===== config.mk =====
export PLATFORM = asap7
export DESIGN_NAME = plic_claim_engine_flat
export DESIGN_NICKNAME = d
export VERILOG_FILES = /design/src/rtl/plic_claim_engine_pkg.sv /design/src/rtl/plic_claim_engine_if.sv /design/src/rtl/plic_claim_engine_rr_arbiter.sv /design/src/rtl/plic_claim_engine.sv /design/src/flat_wrapper.sv
export SDC_FILE = /design/constraint.sdc
export NUM_CORES = 1
export LEC_CHECK = 0
export BUFFER_PORTS_ARGS = -buffer_cell BUFx4_ASAP7_75t_R
export CAP_MARGIN = 10
export CORE_MARGIN = 1
export CORE_UTILIZATION = 40
export CORNER = BC
export CTS_BUF_LIST = BUFx4_ASAP7_75t_R BUFx8_ASAP7_75t_R BUFx16f_ASAP7_75t_R
export DETAILED_ROUTE_END_ITERATION = 16
export PLACE_DENSITY = 0.66
export SETUP_SLACK_MARGIN = 50.0
export SYNTH_ARGS = -nofsm -noshare
export SYNTH_HDL_FRONTEND = slang
export SYNTH_SLANG_ARGS = --single-unit

===== constraint.sdc =====
# times in ps, capacitances in fF
create_clock -name PCLK -period 205 [get_ports PCLK]
set_input_delay 0 -clock PCLK [delete_from_list [all_inputs] [get_ports PCLK]]
set_output_delay 0 -clock PCLK [all_outputs]
set_load 5 [all_outputs]

===== src/rtl/plic_claim_engine_pkg.sv =====
// Shared types for the PLIC claim/complete sequencer: per-target and APB
// master state encodings plus the holdoff counter width.
package plic_claim_pkg;

    localparam int HOLDOFF_W = 4;
    localparam int TSTATE_W  = 3;
    localparam int ASTATE_W  = 2;

    typedef enum logic [TSTATE_W-1:0] {
        T_IDLE      = 3'd0,
        T_CLAIM_REQ = 3'd1,
        T_OFFER     = 3'd2,
        T_SERVICE   = 3'd3,
        T_CMPL_REQ  = 3'd4
    } tgt_state_e;

    typedef enum logic [ASTATE_W-1:0] {
        A_IDLE   = 2'd0,
        A_SETUP  = 2'd1,
        A_ACCESS = 2'd2
    } apb_state_e;

endpackage


===== src/rtl/plic_claim_engine_if.sv =====
// APB4 bus between the claim engine (master) and the PLIC register file (slave).
interface plic_claim_engine_if #(
    parameter int PADDR_SIZE = 32,
    parameter int PDATA_SIZE = 32
);
    logic                    PSEL;
    logic                    PENABLE;
    logic [PADDR_SIZE-1:0]   PADDR;
    logic                    PWRITE;
    logic [PDATA_SIZE/8-1:0] PSTRB;
    logic [PDATA_SIZE-1:0]   PWDATA;
    logic [PDATA_SIZE-1:0]   PRDATA;
    logic                    PREADY;
    logic                    PSLVERR;

    modport master (
        output PSEL, PENABLE, PADDR, PWRITE, PSTRB, PWDATA,
        input  PRDATA, PREADY, PSLVERR
    );

    modport slave (
        input  PSEL, PENABLE, PADDR, PWRITE, PSTRB, PWDATA,
        output PRDATA, PREADY, PSLVERR
    );
endinterface


===== src/rtl/plic_claim_engine_rr_arbiter.sv =====
// Round-robin arbiter: one-hot grant starting the search at the pointer;
// the pointer moves to one past the winner when the grant is accepted.
module plic_rr_arbiter #(
    parameter int N = 4
) (
    input  logic         i_clk,
    input  logic         i_rst,
    input  logic [N-1:0] i_req,
    input  logic         i_accept,
    output logic [N-1:0] o_grant
);
    localparam int IW = (N > 1) ? $clog2(N) : 1;

    logic [IW-1:0] r_ptr;
    logic [IW-1:0] w_idx;
    logic [IW-1:0] w_j;
    logic [IW:0]   w_sum;
    logic          w_found;

    // One extra bit on the sum keeps ptr+k exact before the modulo-N wrap.
    always_comb begin
        o_grant = '0;
        w_idx   = r_ptr;
        w_found = 1'b0;
        w_sum   = '0;
        w_j     = '0;
        for (int k = 0; k < N; k++) begin
            w_sum = {1'b0, r_ptr} + (IW+1)'(k);
            if (w_sum >= (IW+1)'(N)) begin
                w_sum = w_sum - (IW+1)'(N);
            end
            w_j = w_sum[IW-1:0];
            if (!w_found && i_req[w_j]) begin
                w_found    = 1'b1;
                o_grant[w_j] = 1'b1;
                w_idx      = w_j;
            end
        end
    end

    always_ff @(posedge i_clk) begin
        if (i_rst) begin
            r_ptr <= '0;
        end else if (i_accept && w_found) begin
            r_ptr <= (w_idx == IW'(N-1)) ? '0 : w_idx + IW'(1);
        end
    end

endmodule


===== src/rtl/plic_claim_engine.sv =====
// Hardware claim/complete sequencer for the APB4 PLIC: claims IDs for targets
// with pending irq, offers them to consumers and writes them back when done.
module plic_claim_engine
    import plic_claim_pkg::*;
#(
    parameter int          PADDR_SIZE   = 32,
    parameter int          PDATA_SIZE   = 32,
    parameter int          SOURCES      = 64,
    parameter int          TARGETS      = 4,
    parameter logic [31:0] CLAIM_BASE   = 32'h0020_0004,
    parameter logic [31:0] CLAIM_STRIDE = 32'h0000_1000,
    parameter int          HOLDOFF      = 2,
    localparam int         SOURCES_BITS = $clog2(SOURCES + 1)
) (
    input  logic                             PCLK,
    input  logic                             PRESET,
    input  logic [TARGETS-1:0]               irq,
    plic_claim_engine_if.master              apb,
    // id_valid/id_ready: id[t] is held stable while id_valid[t] is high and the
    // ID is handed over on the cycle both id_valid[t] and id_ready[t] are high.
    output logic [TARGETS-1:0]               id_valid,
    output logic [TARGETS*SOURCES_BITS-1:0]  id,
    input  logic [TARGETS-1:0]               id_ready,
    input  logic [TARGETS-1:0]               done,
    output logic [ASTATE_W-1:0]              o_dbg_apb_state,
    output logic [TARGETS*TSTATE_W-1:0]      o_dbg_tgt_state
);
    localparam int TIW = (TARGETS > 1) ? $clog2(TARGETS) : 1;
    localparam logic [HOLDOFF_W-1:0] HOLDOFF_LOAD = HOLDOFF_W'(HOLDOFF);

    tgt_state_e              r_tstate  [TARGETS];
    logic [SOURCES_BITS-1:0] r_id      [TARGETS];
    logic [HOLDOFF_W-1:0]    r_holdoff [TARGETS];

    apb_state_e              r_astate;
    logic [TIW-1:0]          r_owner;
    logic                    r_pwrite;
    logic [PADDR_SIZE-1:0]   r_paddr;
    logic [PDATA_SIZE-1:0]   r_pwdata;
    logic [PDATA_SIZE/8-1:0] r_pstrb;

    logic [TARGETS-1:0]      w_cmpl_req;
    logic [TARGETS-1:0]      w_claim_req;
    logic [TARGETS-1:0]      w_cmpl_grant;
    logic [TARGETS-1:0]      w_claim_grant;
    logic [TARGETS-1:0]      w_grant;
    logic [TIW-1:0]          w_gidx;
    logic [PADDR_SIZE-1:0]   w_addr;
    logic                    w_cmpl_any;
    logic                    w_claim_any;
    logic                    w_apb_idle;
    logic                    w_start;
    logic                    w_xfer_done;
    logic                    w_rd_ok;
    logic [SOURCES_BITS-1:0] w_rd_id;
    logic                    w_unused_prdata;

    always_comb begin
        w_cmpl_req  = '0;
        w_claim_req = '0;
        for (int t = 0; t < TARGETS; t++) begin
            w_cmpl_req[t]  = (r_tstate[t] == T_CMPL_REQ);
            w_claim_req[t] = (r_tstate[t] == T_CLAIM_REQ);
        end
    end

    // While a transfer is outstanding the requester's state is unchanged, but
    // no grant can be issued because arbitration only happens in A_IDLE.
    assign w_apb_idle  = (r_astate == A_IDLE);
    assign w_cmpl_any  = |w_cmpl_req;
    assign w_claim_any = |w_claim_req;
    assign w_start     = w_apb_idle && (w_cmpl_any || w_claim_any);
    assign w_grant     = w_cmpl_any ? w_cmpl_grant : w_claim_grant;

    plic_rr_arbiter #(.N(TARGETS)) u_cmpl_arb (
        .i_clk    (PCLK),
        .i_rst    (PRESET),
        .i_req    (w_cmpl_req),
        .i_accept (w_apb_idle && w_cmpl_any),
        .o_grant  (w_cmpl_grant)
    );

    plic_rr_arbiter #(.N(TARGETS)) u_claim_arb (
        .i_clk    (PCLK),
        .i_rst    (PRESET),
        .i_req    (w_claim_req),
        .i_accept (w_apb_idle && !w_cmpl_any && w_claim_any),
        .o_grant  (w_claim_grant)
    );

    always_comb begin
        w_gidx = '0;
        for (int t = 0; t < TARGETS; t++) begin
            if (w_grant[t]) begin
                w_gidx = TIW'(t);
            end
        end
    end

    assign w_addr = PADDR_SIZE'(CLAIM_BASE)
                  + PADDR_SIZE'(w_gidx) * PADDR_SIZE'(CLAIM_STRIDE);

    assign w_xfer_done     = (r_astate == A_ACCESS) && apb.PREADY;
    assign w_rd_id         = apb.PRDATA[SOURCES_BITS-1:0];
    assign w_rd_ok         = !apb.PSLVERR && (w_rd_id != '0);
    assign w_unused_prdata = ^apb.PRDATA;

    always_ff @(posedge PCLK) begin
        if (PRESET) begin
            r_astate <= A_IDLE;
            r_owner  <= '0;
            r_pwrite <= 1'b0;
            r_paddr  <= '0;
            r_pwdata <= '0;
            r_pstrb  <= '0;
        end else begin
            case (r_astate)
                A_IDLE: begin
                    if (w_start) begin
                        r_astate <= A_SETUP;
                        r_owner  <= w_gidx;
                        r_pwrite <= w_cmpl_any;
                        r_paddr  <= w_addr;
                        r_pwdata <= w_cmpl_any ? PDATA_SIZE'(r_id[w_gidx]) : '0;
                        r_pstrb  <= w_cmpl_any ? '1 : '0;
                    end
                end
                A_SETUP: begin
                    r_astate <= A_ACCESS;
                end
                A_ACCESS: begin
                    if (apb.PREADY) begin
                        r_astate <= A_IDLE;
                    end
                end
                default: begin
                    r_astate <= A_IDLE;
                end
            endcase
        end
    end

    always_ff @(posedge PCLK) begin
        if (PRESET) begin
            for (int t = 0; t < TARGETS; t++) begin
                r_tstate[t]  <= T_IDLE;
                r_id[t]      <= '0;
                r_holdoff[t] <= '0;
            end
        end else begin
            for (int t = 0; t < TARGETS; t++) begin
                case (r_tstate[t])
                    T_IDLE: begin
                        if (r_holdoff[t] != '0) begin
                            r_holdoff[t] <= r_holdoff[t] - HOLDOFF_W'(1);
                        end else if (irq[t]) begin
                            r_tstate[t] <= T_CLAIM_REQ;
                        end
                    end
                    T_CLAIM_REQ: begin
                        // A zero ID or a slave error is a spurious claim.
                        if (w_xfer_done && (r_owner == TIW'(t))) begin
                            if (w_rd_ok) begin
                                r_id[t]     <= w_rd_id;
                                r_tstate[t] <= T_OFFER;
                            end else begin
                                r_tstate[t] <= T_IDLE;
                            end
                        end
                    end
                    T_OFFER: begin
                        if (id_ready[t]) begin
                            r_tstate[t] <= T_SERVICE;
                        end
                    end
                    T_SERVICE: begin
                        if (done[t]) begin
                            r_tstate[t] <= T_CMPL_REQ;
                        end
                    end
                    T_CMPL_REQ: begin
                        if (w_xfer_done && (r_owner == TIW'(t))) begin
                            r_tstate[t]  <= T_IDLE;
                            r_holdoff[t] <= HOLDOFF_LOAD;
                        end
                    end
                    default: begin
                        r_tstate[t] <= T_IDLE;
                    end
                endcase
            end
        end
    end

    always_comb begin
        id_valid        = '0;
        id              = '0;
        o_dbg_tgt_state = '0;
        for (int t = 0; t < TARGETS; t++) begin
            id_valid[t]                              = (r_tstate[t] == T_OFFER);
            id[t*SOURCES_BITS +: SOURCES_BITS]       = r_id[t];
            o_dbg_tgt_state[t*TSTATE_W +: TSTATE_W]  = r_tstate[t];
        end
    end

    assign apb.PSEL        = (r_astate != A_IDLE);
    assign apb.PENABLE     = (r_astate == A_ACCESS);
    assign apb.PADDR       = r_paddr;
    assign apb.PWRITE      = r_pwrite;
    assign apb.PSTRB       = r_pstrb;
    assign apb.PWDATA      = r_pwdata;
    assign o_dbg_apb_state = r_astate;

endmodule


===== src/flat_wrapper.sv =====
// flat-port wrapper written by rule: the top's interface ports become plain ports
module plic_claim_engine_flat import plic_claim_pkg::*;
#(
    parameter int          PADDR_SIZE   = 32,
    parameter int          PDATA_SIZE   = 32,
    parameter int          SOURCES      = 64,
    parameter int          TARGETS      = 4,
    parameter logic [31:0] CLAIM_BASE   = 32'h0020_0004,
    parameter logic [31:0] CLAIM_STRIDE = 32'h0000_1000,
    parameter int          HOLDOFF      = 2,
    localparam int         SOURCES_BITS = $clog2(SOURCES + 1)
)
  (PCLK, PRESET, irq, id_valid, id, id_ready, done, o_dbg_apb_state, o_dbg_tgt_state, apb_PSEL, apb_PENABLE, apb_PADDR, apb_PWRITE, apb_PSTRB, apb_PWDATA, apb_PRDATA, apb_PREADY, apb_PSLVERR);
  plic_claim_engine_if #(.PADDR_SIZE(PADDR_SIZE), .PDATA_SIZE(PDATA_SIZE)) apb_i ();
  input  logic PCLK;
  input  logic PRESET;
  input  logic [TARGETS-1:0] irq;
  output logic [TARGETS-1:0] id_valid;
  output logic [TARGETS*SOURCES_BITS-1:0] id;
  input  logic [TARGETS-1:0] id_ready;
  input  logic [TARGETS-1:0] done;
  output logic [ASTATE_W-1:0] o_dbg_apb_state;
  output logic [TARGETS*TSTATE_W-1:0] o_dbg_tgt_state;
  output wire logic [$bits(apb_i.PSEL)-1:0] apb_PSEL;
  output wire logic [$bits(apb_i.PENABLE)-1:0] apb_PENABLE;
  output wire logic [$bits(apb_i.PADDR)-1:0] apb_PADDR;
  output wire logic [$bits(apb_i.PWRITE)-1:0] apb_PWRITE;
  output wire logic [$bits(apb_i.PSTRB)-1:0] apb_PSTRB;
  output wire logic [$bits(apb_i.PWDATA)-1:0] apb_PWDATA;
  input wire logic [$bits(apb_i.PRDATA)-1:0] apb_PRDATA;
  input wire logic [$bits(apb_i.PREADY)-1:0] apb_PREADY;
  input wire logic [$bits(apb_i.PSLVERR)-1:0] apb_PSLVERR;
  assign apb_PSEL = apb_i.PSEL;
  assign apb_PENABLE = apb_i.PENABLE;
  assign apb_PADDR = apb_i.PADDR;
  assign apb_PWRITE = apb_i.PWRITE;
  assign apb_PSTRB = apb_i.PSTRB;
  assign apb_PWDATA = apb_i.PWDATA;
  assign apb_i.PRDATA = apb_PRDATA;
  assign apb_i.PREADY = apb_PREADY;
  assign apb_i.PSLVERR = apb_PSLVERR;
  plic_claim_engine #(.PADDR_SIZE(PADDR_SIZE), .PDATA_SIZE(PDATA_SIZE), .SOURCES(SOURCES), .TARGETS(TARGETS), .CLAIM_BASE(CLAIM_BASE), .CLAIM_STRIDE(CLAIM_STRIDE), .HOLDOFF(HOLDOFF)) u_core (.PCLK(PCLK), .PRESET(PRESET), .irq(irq), .apb(apb_i), .id_valid(id_valid), .id(id), .id_ready(id_ready), .done(done), .o_dbg_apb_state(o_dbg_apb_state), .o_dbg_tgt_state(o_dbg_tgt_state));
endmodule

# ---- Word level (Yosys, flattened, before mapping)
# Memory sizes are Yosys's and may differ from the RTL's.
# Index checks and enable logic that the tools add are counted.
dict set report word_totals {
  regBits 77
  latch_bits 0
  ram_bits 56
  rom_bits 0
  input_bits 48
  out_inout_bits 117
  elab_cells 429
  n_memories 3
}
dict set report classes {
  n_addsub 21
  n_mul 0
  n_div 0
  n_lt_le_gt_ge 24
  eq_ne 25
  shift 0
  n_mux 247
  n_bitwise 46
  reduce_logical 55
}
# name depth width read_ports rd_clocked_by_memory_dff write_ports line
set mem_list {}
lappend mem_list {u_core.r_id 4 7 5 0 4 plic_claim_engine.sv:32} ;# logic [SOURCES_BITS-1:0] r_id [TARGETS];
lappend mem_list {u_core.r_holdoff 4 4 4 0 4 plic_claim_engine.sv:33} ;# logic [HOLDOFF_W-1:0] r_holdoff [TARGETS];
lappend mem_list {u_core.r_tstate 4 3 4 0 4 plic_claim_engine.sv:31} ;# tgt_state_e r_tstate [TARGETS];
# op n
set op_table {}
lappend op_table {{1-bit 2-to-1 mux} 157}
lappend op_table {{3-bit 2-to-1 mux} 28}
lappend op_table {{4-bit 2-to-1 mux} 18}
lappend op_table {{2-bit 2-to-1 mux} 22}
lappend op_table {{1-bit bitwise OR} 40}
lappend op_table {{7-bit 2-to-1 mux} 5}
lappend op_table {{1-bit logical AND} 26}
lappend op_table {{3-bit by 2-bit == test with 1-bit output (second input constant)} 8}
lappend op_table {{2-bit by 3-bit less-than comparator with 1-bit output (second input constant)} 8}
lappend op_table {{4-bit bitwise OR} 6}
lappend op_table {{22-bit by 14-bit adder with 23-bit output (first input constant)} 1}
lappend op_table {{5-bit OR reduction} 4}
lappend op_table {{3-bit greater-or-equal comparator (second input constant)} 6}
lappend op_table {{1-bit binary-select mux with 2-bit select} 8}
lappend op_table {{1-bit demux with 2-bit select} 8}
lappend op_table {{2-bit by 1-bit greater-or-equal comparator with 1-bit output (second input constant)} 8}
lappend op_table {{4-bit nonzero test} 4}
lappend op_table {{2-bit by 1-bit subtractor with 2-bit output (second input constant)} 8}
lappend op_table {{4-bit by 1-bit subtractor with 4-bit output (second input constant)} 4}
lappend op_table {{2-bit by 2-bit adder with 3-bit output (second input constant)} 4}
lappend op_table {{3-bit by 1-bit == test with 1-bit output (second input constant)} 4}
lappend op_table {{3-bit == test (second input constant)} 4}
lappend op_table {{3-bit logical NOT} 4}
lappend op_table {{2-bit == test (second input constant)} 5}
lappend op_table {{14 further kinds} 28}

# ---- Longest topological paths before layout
# Gate-level depths: netlist (run 1).
# An unclocked memory read counts as a cell.
dict set report depth {
  ltp_word 20
  depth_mapped 9
  depth_no_buf 7
}

# ---- Cells and area by module
# A second synthesis (run 1) with hierarchy kept.
dict set report unflattened {
  cells_unflattened 655
  area_unflattened_um2 74.110
}
# module n_inst cells_each area_per_inst_um2 seq_area_each_um2
set by_module_without_submodules {}
lappend by_module_without_submodules {plic_claim_engine 1 551 63.292 20.120}
lappend by_module_without_submodules {plic_rr_arbiter 2 52 5.409 0.583}

# ---- Least setup slack after synthesis (run 1)
# Ideal clock, no wire load.
dict set report synth_path {
  path_kind {register to register}
  startpoint {memory u_core.r_tstate[2][0] in the netlist's numbering}
  endpoint {register u_core.r_pwdata[0] (netlist: u_core.apb.PWDATA[0])}
  setup_time_ps 12.2
  t_arrival_ps 225.3
  required_ps 192.8
  path_slack_ps -32.5
  path_stages_with_launch 9
  n_path_buf 1
  period_less_slack_ps 237.5
  path_cell_list {DFFHQNx1 INVx2 AND3x1 AND4x1 AO211x2 BUFx6f AO211x2 OA211x2 AOI211x1}
}
# item line
set synth_rtl {}
lappend synth_rtl {{start: declaration} plic_claim_engine.sv:31}
lappend synth_rtl {{end signal: assignment} plic_claim_engine.sv:124} ;# r_pwdata <= w_cmpl_any ? PDATA_SIZE'(r_id[w_gidx]) : '0;
lappend synth_rtl {{end: declaration} plic_claim_engine.sv:39} ;# logic [PDATA_SIZE-1:0] r_pwdata;

==> results of run 1 <==
## placed cells by master, fill, tap and decap left out, types with 4 or more instances in the layout
cell	count
OA211x2	23
AND3x1	22
NAND2x1	32
BUFx3	74
INVx3	7
AO21x1	49
NOR2x2	4
AOI211x1	12
AND4x1	10
OAI21x1	10
BUFx4f	7
NOR2x1	17
DFFHQNx1	65
AND2x2	19
BUFx2	38
DFFHQNx2	8
AO32x1	7
AND2x4	11
AOI21x1	6
OR4x1	9
INVx1	83
TIELOx1	53
INVx2	6
NAND2x2	4
AND3x4	14
BUFx6f	58
OR2x2	6
BUFx4	79
AO221x1	11
OA21x2	16
OR3x1	38
## logic make-up (layout without fill, tap and decap cells)
group	Yosys count	after routing	synth area share, %
xor gates and xnor gates	1	1	0.2385
AOI/OAI and AO/OA	148	148	25.72
other	1	53	0.06505
and+or+nand+nor	191	194	25.67
buffers and inverters	184	360	16.65
DFF	73	73	31.66
## sequential cells by signal, summed over array words and instances, names as in the netlist
signal                    cells
u_core.u_claim_arb.r_ptr      2
u_core.o_dbg_apb_state        2
u_core.apb.PWDATA             7
u_core.apb.PADDR              2
u_core.r_id                  28
u_core.r_holdoff             16
u_core.r_owner                1
u_core.r_tstate              12
u_core.apb.PSTRB              1
u_core.u_cmpl_arb.r_ptr       2
## metal layers
layer  routed length [µm]  part of all wire, %  vias to the layer above
M1                      -                    -                     2385
M2                    671                   37                     3226
M3                    892                   49                      436
M4                    196                   11                       89
M5                     68                  3.7                        0
M6                      0                    0                        0
M7                      0                    0                        -
## metrics by stage
step / utilization (%) / hold slack [ps] / total power [W]
2_1_floorplan: - / -0.5374 / 0.001694
3_3_place_gp: 50.26 / 23.47 / 0.001923
3_5_place_dp: 50.26 / 23.67 / 0.001936
4_1_cts: 57.12 / 0.2443 / 0.002532
5_1_grt: 59.17 / 0.5405 / 0.002672
6_report: 59.17 / 3.090 / 0.002601
## power groups by stage
| stage | logic [W] | clock network [W] | registers, W |
|---|---|---|---|
| 5_1_grt | 0.00149 | 0.000433 | 0.000750 |
| 3_5_place_dp | 0.00117 | 0 | 0.000767 |
| 2_1_floorplan | 0.000934 | 0 | 0.000761 |
| 4_1_cts | 0.00137 | 0.000416 | 0.000746 |
| 3_3_place_gp | 0.00116 | 0 | 0.000764 |
| 6_report | 0.00144 | 0.000413 | 0.000747 |
## timing repair
action	CTS	global route
hold endpoints to repair	49	1
setup endpoints to repair	77	89
gates resized for setup	82	36
pin swaps	70	42
setup buffers	29	21
hold buffers	37	1
cloned	4	0
## layout make-up
class                   instances  area [µm²]
multi-input cells             343       38.19
flip-flops and latches         73       21.40
clock buffers                  13       1.691
tie cells                      53       2.318
inverters                      98       4.768
repair buffers                246       25.56
fillers                       851       66.88
well taps                      94       2.741
clock inverters                 3      0.2333
## path summary, 6_finish.rpt
check / start / to
worst max-delay path: u_core.r_tstate[3][1] / u_core.apb.PWDATA[3]
worst min-delay path: apb_PREADY / u_core.o_dbg_apb_state[1]
worst max register to register: u_core.r_tstate[3][1] / u_core.apb.PWDATA[3]
worst min register to register: u_core.r_holdoff[0][15] / u_core.r_holdoff[0][15]
## critical path, delay by kind of cell (launching register included)
family                 cells  cell delay [ps]
buffers and inverters      2               21
and+or+nand+nor            1               27
DFF                        1               46
AOI/OAI and AO/OA          5              110
==> results.json, run 1 <==
{
  "outcome": "finished with violations",
  "violations": "setup timing",
  "vias_per_cell": 6.648,
  "leakagePower_nw": 74.98,
  "ys_ff_latch": 73,
  "slew_violations": 0,
  "wire_per_inst_um": 1.980,
  "stdcell_count": 923,
  "worstPathArrival_ps": 254,
  "async_reset_ff_share_pct": 0,
  "p_comb_share_pct": 55.4,
  "synth_top_area_cell": "DFFHQNx1",
  "die_w_um": 14.97,
  "gp_congestion": 0.5871,
  "grt.busiest_layer": "M2",
  "slew_headroom_pct": 56.52,
  "clk_latency_ps": 48,
  "pre_cts_ws_ps": -13.50,
  "dp_hpwl_um": 1303,
  "fin_ws_ps": -14.51,
  "htree_levels": 3,
  "core_area_um2": 163.8,
  "clock-sinks": 73,
  "ys.flop_type": "DFFHQNx1",
  "cp_max_fo": 8,
  "grt_usage_pct": 9.824,
  "ys_seq_area_share_pct": 31.66,
  "place_area_um2": 82.32,
  "criticalPathCategory": "flip-flop to flip-flop",
  "tightest_slew_ps": 139.1,
  "synth_most_common_cell": "INVx1",
  "syn_area_um2": 67.24,
  "drive_above_1_share_pct": 48.13,
  "grt_max_degree": 53,
  "cts_tree": "done",
  "ys_warn_count": 1,
  "ant_nets": 0,
  "synth_top_area_share_pct": 31.66,
  "power.switching_w": 0.0009868,
  "ys_top_cells_by_count": "91 x INVx1, 77 x BUFx2, 73 x DFFHQNx1, 49 x AO21x1, 39 x OR3x1",
  "n_antenna_cell": 0,
  "nets": 872,
  "drtPass1Iterations": 4,
  "placed_cells": 815,
  "power_frac_seq_pct": 28.7,
  "routed_wl_um": 1828,
  "power.density_nw_per_um2": 26850,
  "cts_buffers": 9,
  "drc_errors": 0,
  "ff2ff_path_depth": 8,
  "fmaxAchievable_ghz": 4.556,
  "stdcell_area_um2": 96.90,
  "grt_pass1_vias": 5820,
  "syn2layout_area_growth_pct": 44.10,
  "grt_setup_unrepaired": "true",
  "fin_crit_ps": 219.5,
  "die_height_um": 14.97,
  "vias": 6136,
  "portBuffers": 86,
  "p_sw_share_pct": 37.93,
  "grt_pass1_wl_um": 2843,
  "m3_usage_pct": 19.99,
  "cp_common_cell": "AO221x1",
  "slowest_stage": "DFFHQNx2",
  "whs_path_depth": 5,
  "power.clock.fraction_pct": 15.9,
  "io_pins": 165,
  "setup_violations": 14,
  "synthCells": 598,
  "slowest_delay_ps": 46,
  "worst_setup_path_start_kind": "flip-flop",
  "finalHoldViolCount": 0,
  "peakVddDrop_mv": 6.077,
  "grtUsagem2_pct": 21.35,
  "rows": 47,
  "endpoint_kind": "flip-flop",
  "use_m4_pct": 3.145,
  "required_ps": 240,
  "cp_cell_sequence": "BUFx6f, INVx3, OR3x2, AO221x1, AO211x2, AO21x2, AO221x1, AOI211x1",
  "grt_overflow": 0,
  "clock_path_buffers": 2,
  "drt_iter0_drc": 133,
  "yosys-top-cells-area": "DFFHQNx1 32%, BUFx2 8.3%, AO21x1 6.4%",
  "fin_crit_sh_pct": 107.1,
  "clkTransAtPathRegs_ps": 18,
  "ys_types": 40,
  "dieArea_um2": 224.0,
  "rrSetupSlack_ps": -15,
  "syn_avg_cell_area_um2": 0.1124,
  "skew_ps": 2.689,
  "drv_cap": 0,
  "start_util_pct": 41.06,
  "worstHoldPathType": "input port to flip-flop",
  "intPower_w": 0.001615,
  "root_buffer": "BUFx4",
  "setup_tns_ps": -138.8
}
Power figures use the tool's default switching activity.
==> inputs of run 2 (changes only) <==
--- a/config.mk
+++ b/config.mk
@@ -5,6 +5,7 @@
 export SDC_FILE = /design/constraint.sdc
 export NUM_CORES = 1
 export LEC_CHECK = 0
+export ABC_AREA = 1
 export BUFFER_PORTS_ARGS = -buffer_cell BUFx4_ASAP7_75t_R
 export CAP_MARGIN = 10
 export CORE_MARGIN = 1
@@ -12,7 +13,7 @@
 export CORNER = BC
 export CTS_BUF_LIST = BUFx4_ASAP7_75t_R BUFx8_ASAP7_75t_R BUFx16f_ASAP7_75t_R
 export DETAILED_ROUTE_END_ITERATION = 16
-export PLACE_DENSITY = 0.66
+export PLACE_DENSITY = 0.65
 export SETUP_SLACK_MARGIN = 50.0
 export SYNTH_ARGS = -nofsm -noshare
 export SYNTH_HDL_FRONTEND = slang
==> results.json, run 2 <==
{
  "drtPass1Iterations": 4,
  "synth_top_area_cell": "DFFHQNx1",
  "ys.flop_type": "DFFHQNx1",
  "fin_crit_sh_pct": 136.7,
  "grt_overflow": 0,
  "m3_length_um": 1029,
  "routed_wl_um": 1986,
  "fmaxAchievable_ghz": 3.569,
  "gp_congestion": 0.5886,
  "wire_per_inst_um": 1.861,
  "grt_pass1_vias": 6607,
  "power.density_nw_per_um2": 45230,
  "fin_ws_ps": -75.20,
  "worst_setup_path_start_kind": "flip-flop",
  "async_reset_ff_share_pct": 0,
  "cp_max_fo": 8,
  "vias_per_cell": 6.350,
  "tightest_slew_ps": 79.77,
  "portBuffers": 86,
  "slew_headroom_pct": 75.07,
  "drc_errors": 0,
  "outcome": "finished with violations",
  "start_util_pct": 40.72,
  "m4_wirelength_um": 183,
  "criticalPathCategory": "flip-flop to flip-flop",
  "cts_tree": "done",
  "finalHoldViolCount": 0,
  "synthCells": 667,
  "n_antenna_cell": 0,
  "ys_top_cells_by_count": "102 x INVx1, 73 x DFFHQNx1, 67 x BUFx2, 57 x OAI21x1, 48 x NOR2x1",
  "clock-sinks": 73,
  "yosys-top-cells-area": "DFFHQNx1 27%, OAI21x1 8.5%, AOI21x1 7.0%",
  "ys_types": 43,
  "die_height_um": 15.95,
  "htree_levels": 3,
  "rows": 51,
  "syn_avg_cell_area_um2": 0.1167,
  "clk_latency_ps": 49,
  "endpoint_kind": "flip-flop",
  "fin_crit_ps": 280.2,
  "violations": "setup timing",
  "required_ps": 241,
  "drive_above_1_share_pct": 48.91,
  "ys_ff_latch": 73,
  "ys_warn_count": 1,
  "grt_max_degree": 22,
  "worstHoldPathType": "input port to flip-flop",
  "dp_hpwl_um": 1538,
  "top_regs": "u_core.r_id (28), u_core.r_holdoff (16), u_core.r_tstate (12)",
  "ys_seq_area_share_pct": 27.36,
  "syn2layout_area_growth_pct": 46.67,
  "grt_setup_unrepaired": "true",
  "syn_area_um2": 77.81,
  "drv_cap": 0,
  "largest_register_ffs": 28,
  "stdcell_area_um2": 114.1,
  "peakVddDrop_mv": 13.88,
  "root_buffer": "BUFx4",
  "final_cell_mix": "133 x BUFx3, 80 x BUFx4, 78 x INVx1",
  "slew_violations": 0,
  "grt_pass1_wl_um": 3118,
  "nets": 1008,
  "clock_path_buffers": 2,
  "ant_nets": 0,
  "cts_buffers": 9,
  "synth_most_common_cell": "INVx1",
  "io_pins": 165,
  "setup_violations": 20,
  "skew_ps": 3.488,
  "layout_commonest_cell": "BUFx3",
  "vias": 6775,
  "grt_usage_pct": 9.624,
  "route.layer.m2.wl_um": 684,
  "leakagePower_nw": 86.93,
  "placed_cells": 941,
  "clkTransAtPathRegs_ps": 20,
  "core_area_um2": 191.1,
  "die_w_um": 15.95,
  "top_register": "u_core.r_id",
  "dieArea_um2": 254.3,
  "stdcell_count": 1067,
  "place_area_um2": 97.35,
  "synth_top_area_share_pct": 27.36,
  "worstPathArrival_ps": 316,
  "drt_iter0_drc": 126
}
run 2: per-layer routing:
metal / part of all wire (%) / track usage, %
M7: 0 / 0
M5: 4.4 / 3.178
M2: 34 / 19.62
M3: 52 / 20.72
M4: 9.2 / 3.014
M6: 0 / 0
run 2: worst max-delay path, stage by stage (launching register included):
cell	delay [ps]
DFFHQNx2	51
INVx4	14
NOR2x2	12
NOR2x2	13
INVx3	7
AOI21x1	14
NOR2x2	17
NAND2x2	13
BUFx6f	14
OAI21x1	7
AO21x1	18
OAI21x1	14
BUFx6f	16
NAND3x2	16
AOI21x1	17
OAI21x1	9
AOI21x1	9
run 2: cells by family (layout without fill, tap and decap cells):
logic type	count (synthesis)	in the layout	share of synthesized area, %
other cells	1	53	0.05621
flops	73	73	27.36
buf+inv	198	443	16.41
compound gates	179	179	26.55
simple gates	207	208	27.75
xor+xnor	9	9	1.874
run 2: power by group:
group	internal (W)	leakage, nW	total (W)	switching (W)
Sequential	0.000693	12.2	0.000762	0.0000694
Combinational	0.00184	73.3	0.00401	0.00217
Clock	0.000175	1.39	0.000390	0.000215
run 2: layout make-up:
type | instances | area (µm²)
clock buffers | 11 | 1.341
clock inverters | 5 | 0.6269
fillers | 981 | 76.97
inverters | 112 | 5.949
multi-input cells | 396 | 47.28
flip-flops and latches | 73 | 21.37
well taps | 102 | 2.974
tie cells | 53 | 2.318
repair buffers | 315 | 32.27
run 2: per-stage QoR:
step	hold WS [ps]	setup WS, ps	utilization (%)	setup TNS [ps]	power, W
2_1_floorplan	2.601	-83.62	-	-1040	0.003343
6_report	1.823	-75.20	59.72	-1020	0.005162
3_5_place_dp	23.54	-80.17	50.94	-1060	0.004093
5_1_grt	0.2519	-84.47	59.72	-1184	0.005329
4_1_cts	0.5179	-72.47	58.18	-974.6	0.005009
3_3_place_gp	23.49	-74.37	50.94	-987.8	0.004053
run 2: path summary, 6_finish.rpt:
path | slack, ps | endpoint | cells past startpoint | startpoint
max | -75 | u_core.apb.PWDATA[2] | 16 | u_core.u_claim_arb.r_ptr[0]
min | 2 | u_core.r_tstate[2][2] | 5 | done[2]
max reg2reg | -75 | u_core.apb.PWDATA[2] | 16 | u_core.u_claim_arb.r_ptr[0]
min reg2reg | 33 | u_core.r_holdoff[0][3] | 1 | u_core.r_holdoff[0][3]
run 2: what timing repair did:
| item | CTS | global route |
|---|---|---|
| setup buffers | 48 | 18 |
| hold buffers | 39 | 0 |
| endpoints found under the setup margin | 82 | 90 |
| gates resized for setup | 111 | 41 |
| pin swaps | 78 | 45 |
| hold endpoints to repair | 46 | 0 |
| gates cloned | 5 | 0 |
==> inputs of run 3 (changes only) <==
==> constraint.sdc (replaced) <==
# times in ps, capacitances in fF
create_clock -name PCLK -period 205 [get_ports PCLK]
set_input_delay 51.25 -clock PCLK [delete_from_list [all_inputs] [get_ports PCLK]]
set_output_delay 51.25 -clock PCLK [all_outputs]
set_load 5 [all_outputs]
==> results.json, run 3 (synthesized netlist as in run 2, its figures left out) <==
{
  "outcome": "finished with violations",
  "violations": "setup timing",
  "drt_iter0_drc": 149,
  "worst_setup_path_start_kind": "flip-flop",
  "rows": 51,
  "clock-sinks": 73,
  "clkTransAtPathRegs_ps": 21,
  "power.clock.fraction_pct": 7.6,
  "slew_headroom_pct": 76.92,
  "cp_max_fo": 9,
  "vias": 6684,
  "io_pins": 165,
  "fin_crit_ps": 284.7,
  "grt_overflow": 0,
  "fmaxAchievable_ghz": 3.512,
  "syn2layout_area_growth_pct": 48.68,
  "root_buffer": "BUFx4",
  "grt_max_degree": 22,
  "r2r-start": "u_core.u_cmpl_arb.r_ptr[0]",
  "grt_setup_unrepaired": "true",
  "ff2ff_path_depth": 15,
  "slowest_stage": "DFFHQNx1",
  "placed_cells": 963,
  "vias_per_cell": 6.229,
  "crit_path_end": "u_core.apb.PWDATA[4]",
  "route.layer.m2.wl_um": 679,
  "grt_usage_pct": 9.701,
  "total_power_w": 0.004795,
  "slew_violations": 0,
  "layout_commonest_cell": "BUFx3",
  "ant_nets": 0,
  "dieArea_um2": 254.3,
  "peakVddDrop_mv": 14.37,
  "top_layer_used": "M5",
  "cts_buffers": 9,
  "portBuffers": 86,
  "clk_latency_ps": 50,
  "nets": 1014,
  "stdcell_count": 1073,
  "largest_register_ffs": 28,
  "m4_wirelength_um": 178,
  "p_comb_share_pct": 76.4,
  "cts_tree": "done",
  "start_util_pct": 40.72,
  "criticalPathCategory": "flip-flop to flip-flop",
  "required_ps": 241,
  "worstHoldPathType": "input port to flip-flop",
  "drv_cap": 0,
  "routed_wl_um": 2026,
  "cp-startpoint": "u_core.u_cmpl_arb.r_ptr[0]",
  "cp_common_cell": "BUFx3",
  "p_sw_share_pct": 49.38,
  "core_area_um2": 191.1,
  "grt_pass1_wl_um": 3120,
  "skew_ps": 3.709,
  "worstPathArrival_ps": 321,
  "drc_errors": 0,
  "grt_pass1_vias": 6575,
  "wire_per_inst_um": 1.888,
  "n_antenna_cell": 0,
  "clock_path_buffers": 2,
  "htree_levels": 3,
  "reg2reg_to": "u_core.apb.PWDATA[4]",
  "die_w_um": 15.95,
  "drtPass1Iterations": 4,
  "power.switching_w": 0.002368,
  "setup_violations": 37,
  "finalHoldViolCount": 0,
  "m3_length_um": 1065,
  "top_register": "u_core.r_id",
  "hold-worst-slack_ps": 28.96,
  "slowest_delay_ps": 44,
  "fillers": 958,
  "power_frac_seq_pct": 16.1,
  "top_regs": "u_core.r_id (28), u_core.r_holdoff (16), u_core.r_tstate (12)",
  "power.density_nw_per_um2": 41450,
  "final_cell_mix": "195 x BUFx3, 102 x BUFx6f, 69 x DFFHQNx1",
  "cts_hold_buf": 0,
  "drive_above_1_share_pct": 51.39,
  "die_height_um": 15.95,
  "intPower_w": 0.002427,
  "cp_cell_sequence": "BUFx6f, XOR2x1, INVx2, AOI21x1, NOR2x2, NOR2x1, NAND3x1, BUFx3, BUFx3, AND2x2, INVx1, AND2x2, BUFx3, NAND2x1, AOI21x1",
  "leakagePower_nw": 91.30,
  "fin_ws_ps": -79.75,
  "dp_hpwl_um": 1576,
  "tightest_slew_ps": 73.87,
  "gp_congestion": 0.5867,
  "endpoint_kind": "flip-flop",
  "fin_crit_sh_pct": 138.9,
  "rrSetupSlack_ps": -80
}
-- run 3: cell count changes in the layout (fill, tap and decap cells not counted), sizes merged --
cell,previous run,this run
INV,116,118
BUF,326,330
-- run 3: worst min path at each step --
stage                            start                       to  slack [ps]  depth (start not counted)
2_1_floorplan  u_core.r_holdoff[0][15]  u_core.r_holdoff[0][15]          32                          1
6_report                       done[1]    u_core.r_tstate[1][2]          29                          4
4_1_cts                        done[1]    u_core.r_tstate[1][2]          28                          4
5_1_grt                        done[1]    u_core.r_tstate[1][2]          28                          4
3_5_place_dp    u_core.r_holdoff[0][3]   u_core.r_holdoff[0][3]          33                          1
3_3_place_gp    u_core.r_holdoff[0][3]   u_core.r_holdoff[0][3]          33                          1
-- run 3: metrics by stage --
stage                     TNS [ps]  area, µm²  util, %  setup WS [ps]
after detailed placement     -1894      99.16    51.89         -78.74
after floorplan              -1040      81.60        -         -83.62
final                        -1320      115.7    60.54         -79.75
after CTS                    -1195      112.2    58.70         -77.19
after global placement       -1830      99.16    51.89         -76.32
after global routing         -1615      115.7    60.54         -89.40
-- run 3: cell type report --
class	count	area (µm²)	area share (%)
clock buffers	9	0.9185	0.7940
clock inverters	7	0.8748	0.7561
inverters	112	6.474	5.595
multi-input cells	396	46.38	40.09
flip-flops and latches	73	21.35	18.45
well taps	102	2.974	2.571
tie cells	53	2.318	2.004
repair buffers	321	34.41	29.74
-- run 3: metal layers --
layer	global-route usage, %	vias to the layer above
M1	-	2704
M2	18.82	3529
M3	21.38	364
M4	2.745	87
M5	3.932	0
M6	0	0
M7	0	-
-- run 3: repair_timing --
item,CTS,global route
gates resized for setup,228,22
setup endpoints to repair,136,136
gates cloned,1,0
pin swaps,52,15
setup buffers,64,29
-- run 3: power by group through the flow --
stage / Sequential (W) / Clock, W / Combinational (W)
after CTS: 0.000769 / 0.000366 / 0.00360
final: 0.000770 / 0.000364 / 0.00366
after floorplan: 0.000784 / 0 / 0.00256
after global placement: 0.000787 / 0 / 0.00331
after global routing: 0.000775 / 0.000382 / 0.00380
after detailed placement: 0.000789 / 0 / 0.00336
-- run 3: critical path: cells and delay by family (launching register included) --
kind	cells	cell delay, ps
AND/OR/NAND/NOR	6	88
XOR/XNOR	1	23
buffers and inverters	6	88
flip-flops	1	44
AO/OA/AOI/OAI	2	23
